==> src/rtl/pcx_req_arb.sv <==
// pcx_req_arb: round-robin arbiter for the PCX request path into the ccx2mb request FIFO
//   gclk      in   system clock, rising edge
//   reset     in   synchronous active-high reset
//   req_vld   in   [NUM_REQ]        per-port packet valid, held until accepted
//   req_atom  in   [NUM_REQ]        packet is the first half of an atomic pair
//   req_data  in   [NUM_REQ*PCX_W]  per-port packet, port i at [i*PCX_W +: PCX_W]
//   req_rdy   out  [NUM_REQ]        one-hot combinational accept
//   pcx_wr    out                   registered FIFO write strobe
//   pcx_data  out  [PCX_W]          registered FIFO write data
//   pcx_full  in                    FIFO almost-full (one free entry of slack)
//   arb_busy  out                   registered, high while an atomic pair is in progress
//   stall_cnt out  [16]             only with PCX_ARB_STALL_CNT_EN: saturating count of cycles with a request blocked by pcx_full
module pcx_req_arb #(
    parameter int NUM_REQ = 2,
    parameter int PCX_W   = 124
) (
    input  logic                     gclk,
    input  logic                     reset,
    input  logic [NUM_REQ-1:0]       req_vld,
    input  logic [NUM_REQ-1:0]       req_atom,
    input  logic [NUM_REQ*PCX_W-1:0] req_data,
    output logic [NUM_REQ-1:0]       req_rdy,
    output logic                     pcx_wr,
    output logic [PCX_W-1:0]         pcx_data,
    input  logic                     pcx_full,
    output logic                     arb_busy
`ifdef PCX_ARB_STALL_CNT_EN
    ,
    output logic [15:0]              stall_cnt
`endif
);
    localparam int IW = NUM_REQ > 1 ? $clog2(NUM_REQ) : 1;

    typedef enum logic {ARB, LOCK} state_t;

    state_t            state, state_nxt;
    logic [IW-1:0]     rr_ptr, owner, win, idx;
    logic [NUM_REQ-1:0] elig;
    logic              found, accept;

    // Search starts one past the last winner; in LOCK only the owner may win.
    always_comb begin
        elig  = (state == LOCK) ? (req_vld & (NUM_REQ'(1) << owner)) : req_vld;
        win   = rr_ptr;
        found = 1'b0;
        idx   = '0;
        for (int k = 1; k <= NUM_REQ; k++) begin
            idx = IW'((int'(rr_ptr) + k) % NUM_REQ);
            if (!found && elig[idx]) begin
                win   = idx;
                found = 1'b1;
            end
        end
        accept    = found && !pcx_full && !reset;
        req_rdy   = accept ? (NUM_REQ'(1) << win) : '0;
        state_nxt = !accept ? state : (state == LOCK) ? ARB : req_atom[win] ? LOCK : ARB;
    end

    // pcx_data only loads on accept, so X on unselected ports never reaches it.
    always_ff @(posedge gclk) begin
        if (reset) begin
            state    <= ARB;
            rr_ptr   <= IW'(NUM_REQ - 1);
            owner    <= '0;
            pcx_wr   <= 1'b0;
            pcx_data <= '0;
            arb_busy <= 1'b0;
        end else begin
            state    <= state_nxt;
            arb_busy <= (state_nxt == LOCK);
            pcx_wr   <= accept;
            if (accept) begin
                pcx_data <= req_data[win*PCX_W +: PCX_W];
                rr_ptr   <= win;
            end
            if (accept && state == ARB && req_atom[win])
                owner <= win;
        end
    end

`ifdef PCX_ARB_STALL_CNT_EN
    always_ff @(posedge gclk) begin
        if (reset)
            stall_cnt <= '0;
        else if (|req_vld && pcx_full && stall_cnt != 16'hFFFF)
            stall_cnt <= stall_cnt + 16'd1;
    end
`endif
endmodule

==> config.mk <==
export PLATFORM = ihp-sg13g2
export DESIGN_NAME = pcx_req_arb
export DESIGN_NICKNAME = d
export VERILOG_FILES = /design/src/rtl/pcx_req_arb.sv
export SDC_FILE = /design/constraint.sdc
export NUM_CORES = 1
export LEC_CHECK = 0
export BUFFER_PORTS_ARGS = -buffer_cell sg13g2_buf_2
export CAP_MARGIN = 20
export CORE_MARGIN = 17
export CORE_UTILIZATION = 27
export DETAILED_ROUTE_END_ITERATION = 8
export PLACE_DENSITY = 0.47
export RECOVER_POWER = 100
export REMOVE_ABC_BUFFERS = 1
export SKIP_LAST_GASP = 1
export SLEW_MARGIN = 10
export SYNTH_ARGS = -nofsm -noshare
export SYNTH_HDL_FRONTEND = slang
export SYNTH_SLANG_ARGS = --single-unit
==> constraint.sdc <==
create_clock -name gclk -period 1.1 [get_ports gclk]
set_input_delay 0 -clock gclk [delete_from_list [all_inputs] [get_ports gclk]]
set_output_delay 0 -clock gclk [all_outputs]
set_load 0.1 [all_outputs]
=== Word-level counts from Yosys, hierarchy flattened ===
Index checks and enable logic that the tools add are counted.

* Add/subtract/negate cells: 2
* Multiply operators: 1
* $lt $le $gt $ge: 3
* Shift operators: 3
* Muxes and demuxes: 14
* Bitwise operators: 2
* Reduce and logical (&&, ||, !) cells: 8

{| class="wikitable"
|+ Operators by type and width
! cell !! number
|-
| indexed part select 248 x 9 -> 124 bit || 1
|-
| 2-to-1 mux 1 bit || 12
|-
| less-than comparator 1 x 2 -> 1 bit (second input constant) || 3
|-
| multiplier 1 x 5 -> 6 bit (second input constant) || 1
|-
| logical AND 1 bit || 5
|-
| 2-to-1 mux 2 bit || 2
|-
| << shifter 1 x 1 -> 2 bit (first input constant) || 2
|-
| logical NOT 1 bit || 3
|-
| adder 1 bit (second input constant) || 2
|-
| bitwise AND 2 bit || 1
|-
| inverter 1 bit || 1
|}

* Flip-flop bits (word level): 128
* Output and inout port bits: 128
* Logic and storage cells: 38

=== Logic depth before layout (Yosys ltp) ===
* Word-level depth: 13
* Depth in mapped cells: 8
* Mapped depth without buffers: 4

=== Least setup slack after synthesis ===
No wires, ideal clock.

* Path kind: register to output
* From: register state
* To: output port req_rdy[1]
* Arrival: 2.068 ns
* Setup slack: -0.968 ns
* Stages on the path, launching flop included: 8
* Cell sequence: dfrbpq_1 buf_4 mux2_1 a221oi_1 buf_8 buf_16 buf_8 nor3_1

* Longest elaborated chain between the ends: 10
* Elaborated cells on any way between the ends: 15
* Those cells by class: shift (1); mux (10); reduce/logical (4)

{| class="wikitable"
|+ Ends and longest elaborated chain
! item !! line !! source
|-
| from (decl) || 36 || <nowiki>state_t state, state_nxt;</nowiki>
|-
| from (signal assigned) || 69 || <nowiki>state <= state_nxt;</nowiki>
|-
| 2-to-1 mux 2 bit (*) || 43 || <nowiki>elig = (state == LOCK) ? (req_vld & (NUM_REQ'(1) << owner)) : req_vld;</nowiki>
|-
| 2-to-1 mux 1 bit (not written as such) (2 in series) || 49 || <nowiki>if (!found && elig[idx]) begin</nowiki>
|-
| 2-to-1 mux 1 bit || 49 ||
|-
| logical NOT 1 bit || 49 ||
|-
| logical AND 1 bit || 49 ||
|-
| 2-to-1 mux 1 bit || 49 ||
|-
| logical AND 1 bit (2 in series) || 54 || <nowiki>accept = found && !pcx_full && !reset;</nowiki>
|-
| 2-to-1 mux 2 bit (*) || 55 || <nowiki>req_rdy = accept ? (NUM_REQ'(1) << win) : '0;</nowiki>
|-
| to (decl) || 22 || <nowiki>output logic [NUM_REQ-1:0] req_rdy,</nowiki>
|}

Mark *: on every way between the ends. The rest lies on a longest branch, timed or not. The select of a mux whose other input is x is not followed.

=== Worst setup path after layout ===
* From: register rr_ptr
* To: register pcx_data[42]

* Longest elaborated chain between the ends: 9
* Elaborated cells on any way between the ends: 16
* Those cells by class: add/sub (2); mul (1); shift (1); mux (8); reduce/logical (4)

{| class="wikitable"
|+ Ends and longest elaborated chain
! item !! line !! source
|-
| from (decl) || 37 || <nowiki>logic [IW-1:0] rr_ptr, owner, win, idx;</nowiki>
|-
| from (signal assigned) || 63 || <nowiki>rr_ptr <= IW'(NUM_REQ - 1);</nowiki>
|-
| from (signal assigned) || 74 || <nowiki>rr_ptr <= win;</nowiki>
|-
| adder 1 bit || 48 || <nowiki>idx = IW'((int'(rr_ptr) + k) % NUM_REQ);</nowiki>
|-
| 2-to-1 mux 1 bit (not written as such) (2 in series) || 49 ||
|-
| 2-to-1 mux 1 bit || 49 ||
|-
| logical NOT 1 bit || 49 ||
|-
| logical AND 1 bit || 49 ||
|-
| 2-to-1 mux 1 bit || 49 ||
|-
| multiplier 1 x 5 -> 6 bit / logical AND 1 bit (equally long branches) || 73, 54 ||
|-
| indexed part select 248 x 9 -> 124 bit / logical AND 1 bit (equally long branches) || 73, 54 ||
|-
| to (signal assigned) || 73 || <nowiki>pcx_data <= req_data[win*PCX_W +: PCX_W];</nowiki>
|-
| to (decl) || 24 || <nowiki>output logic [PCX_W-1:0] pcx_data,</nowiki>
|}

Parallel ways exist; a longest one is shown, timed or not. The select of a mux whose other input is x is not followed.
A chain may end at the register's enable or synchronous reset.

==> reports/metrics.yaml <==
global_route:
  grt_max_degree: 17
  track_usage_pct: 9.47
  first_global_vias: 11300
  busiest_layer: "Metal2"
  metal3_usage_pct: 16.1
  antenna_found_initial: 0
  globalRouteOverflowTotal: 0
  use_metal4_pct: 0.0852
  metal2_usage_pct: 22.3
  grt_pass1_wl_mm: 83.1
synth:
  synthDistinctLibCells: 25
  ys_ff_latch: 128
  yosysTopAreaCell: "dfrbpq_1"
  yosys_warnings: 1
  ys_seq_area_share_pct: 40.2
  synth_cells: 908
  netlist_top_cells_area: "dfrbpq_1, nor4_2, and4_1"
  syn_area_um2: 15600
  avgSynthCellArea_um2: 17.2
  yosys.area.top_type_share_pct: 40.2
sta:
  rsz0062_at_grt: "true"
  hold_ws_ns: 0.0945
  setup_slack_ns: -0.335
  relSlewSlack_pct: 80.8
  period_minus_slack_ns: 1.43
  hold_viol_final: 0
  finalCritPeriodShare_pct: 130
  max_freq_mhz: 697
  setup_viol: 129
  slew_violations: 0
  skew_ns: 0.00687
  worstMarginPinSlew_ns: 0.482
  drv_fanout: 1
power_and_ir_drop:
  seq_power_share_pct: 39.0
  switching_share_pct: 25.3
  powerDensity_nw_per_um2: 582
  p_comb_share_pct: 25.5
  p_leak_nw: 1990
  p_total_w: 0.0175
  ir_drop_uv: 11300
  pwr-share-clk_pct: 35.6
  intPower_w: 0.0131
  p_sw_w: 0.00444
setup_path:
  path_cells: "mux2_1 -> a221oi_1 -> buf_4 -> buf_16 -> buf_1 -> buf_8 -> buf_8 -> buf_8 -> and4_1 -> nor4_2"
  slowest_delay_ns: 0.19
  crit_path_max_fanout: 7
  r2r_cells: 10
  cpMaxStageDelayCell: "a221oi_1"
  crit_path_frequent_cell: "buf_8"
  end_kind: "register"
  cp-start-kind: "register"
  cp.required_ns: 1.34
  cp_data_arrival_time_ns: 1.68
  criticalPathCategory: "reg -> reg"
cells_and_area:
  mostFrequentLayoutCell: "buf_2"
  area_growth_pct: 93.0
  final_area_um2: 30100
  final_cell_mix: "buf_2, dlygate4sd3_1, buf_1"
  fillers: 3173
  num_antenna_cells: 0
  instances_no_fill: 1882
  multiInputGateArea_um2: 7640
  seq_area_um2: 6270
  layout.nets: 2139
  final_util_pct: 52.7
  drive_gt1_share_pct: 36.4
drt:
  antenna_left: 0
  dr.first_iter.drc_count: 455
  dr_wl_metal4_mm: 1.05
  first_pass_iters: 6
  num_vias: 10500
  viasPerCell: 5.60
  wl_metal2_mm: 28.8
  wl_metal3_mm: 26.0
  wire_per_inst_um: 29.7
  drc_errors: 0
  wl_mm: 55.9
clock_network:
  numCtsBuffers: 49
  cts_tree: "built"
  clock_latency_ns: 0.37
  clock_sinks: 128
  clockBufferDepth: 3
  clockRootBuffer: "buf_8"
  clk_pin_slew_ns: 0.02
  htreeDepth: 5
place:
  dpl_cell_area_um2: 22100
  place.gp.congestion: 0.589
  placed_cells: 1554
  portBuffers: 382
  hpwlAfterDp_mm: 40.5
hold_path:
  hold_class: "in -> reg"
  holdPathStages: 5
floorplanning:
  start_util_pct: 27.3
  die_w_um: 274
  n_tap_cell: 0
  rows: 63
  core_area_um2: 57200
  io_pins: 383
  die-area_um2: 75300
  die_h_um: 274
outcome:
  violations: "fanout limit, setup timing"
  status: "complete, but fails checks"
flow_run:
  maxCapViolCount: 0
-- cell usage after synthesis --
library cell  count
buf_8            22
tiehi             1
buf_4             5
nor4_2          118
or2_1             2
a21oi_1         126
dfrbpq_1        128
inv_1           128
a221oi_1          1
o21ai_1           2
mux2_1            2
buf_1            82
nand2b_1          3
or4_1             1
nor2b_1           2
a21o_1            3
and4_1          124
and3_1            1
nand3_1           2
nor3_1            1
buf_16            2
buf_2            17
nor2_1            4
nor4_1          130
nand2_1           1
-- power by group through the flow --
stage | clock network, W | logic [W] | registers (W)
floorplan | 0 | 0.000895 | 0.00789
finish | 0.00623 | 0.00446 | 0.00682
detailed placement | 0 | 0.00332 | 0.00687
global placement | 0 | 0.00331 | 0.00687
global route | 0.00658 | 0.00468 | 0.00685
CTS | 0.00633 | 0.00442 | 0.00683
-- state kept, by name (all words and copies together), names as in the netlist --
name / count
owner: 1
pcx_data: 124
state: 1
rr_ptr: 1
pcx_wr: 1
-- metal layers --
metal	share of wire, %	up-vias
Metal3	47	208
Metal1	-	5354
Metal5	0.052	-
Metal4	1.9	14
Metal2	52	4971
-- worst max-delay path: cells and delay by family, from the launching register on --
| kind | cells | cell delay [ns] |
|---|---|---|
| muxes | 1 | 0.15 |
| DFF | 1 | 0.18 |
| buffers and inverters | 6 | 0.58 |
| and+or+nand+nor | 2 | 0.21 |
| AOI/OAI and AO/OA | 1 | 0.19 |
-- cell type report --
class / count / share of cell area, %
clock buffers: 49 / 5.00
repair buffers: 926 / 43.4
tie cells: 128 / 3.09
flip-flops and latches: 128 / 20.8
inverters: 128 / 2.32
multi-input cells: 523 / 25.4
-- worst paths after layout --
kind,startpoint,end,slack (ns)
worst min register to register,pcx_data[95]$_SDFFE_PP0P_,pcx_data[95]$_SDFFE_PP0P_,0.29
worst max-delay path,rr_ptr$_SDFFE_PP1P_,pcx_data[42]$_SDFFE_PP0P_,-0.33
worst min-delay path,pcx_full,owner$_SDFFE_PP0P_,0.09
worst max register to register,rr_ptr$_SDFFE_PP1P_,pcx_data[42]$_SDFFE_PP0P_,-0.33
-- through the flow --
stage | TNS [ns] | worst slack, ns
6_report | -31.89 | -0.335
2_1_floorplan | -876.85 | -8.23
4_1_cts | -32.70 | -0.369
3_3_place_gp | -27.75 | -0.276
3_5_place_dp | -26.99 | -0.348
5_1_grt | -43.36 | -0.427
-- cells by family (layout without fill, tap and decap cells) --
| kind of cell | after synthesis | after routing | share of synthesized area (%) |
|---|---|---|---|
| and+or+nand+nor | 389 | 389 | 38.1 |
| other | 1 | 128 | 0.0465 |
| AOI/OAI and AO/OA | 132 | 132 | 7.78 |
| buffers and inverters | 256 | 1103 | 13.6 |
| muxes | 2 | 2 | 0.233 |
| DFF | 128 | 128 | 40.2 |
-- what timing repair did --
| item | CTS | global route |
|---|---|---|
| endpoints found under the setup margin | 128 | 130 |
| hold endpoints to repair | 126 | 0 |
| resized for setup | 183 | 36 |
| setup buffers | 32 | 12 |
| hold buffers | 251 | 0 |
| pin swaps | 165 | 57 |
Note: power is estimated with default switching activity, not from simulation.
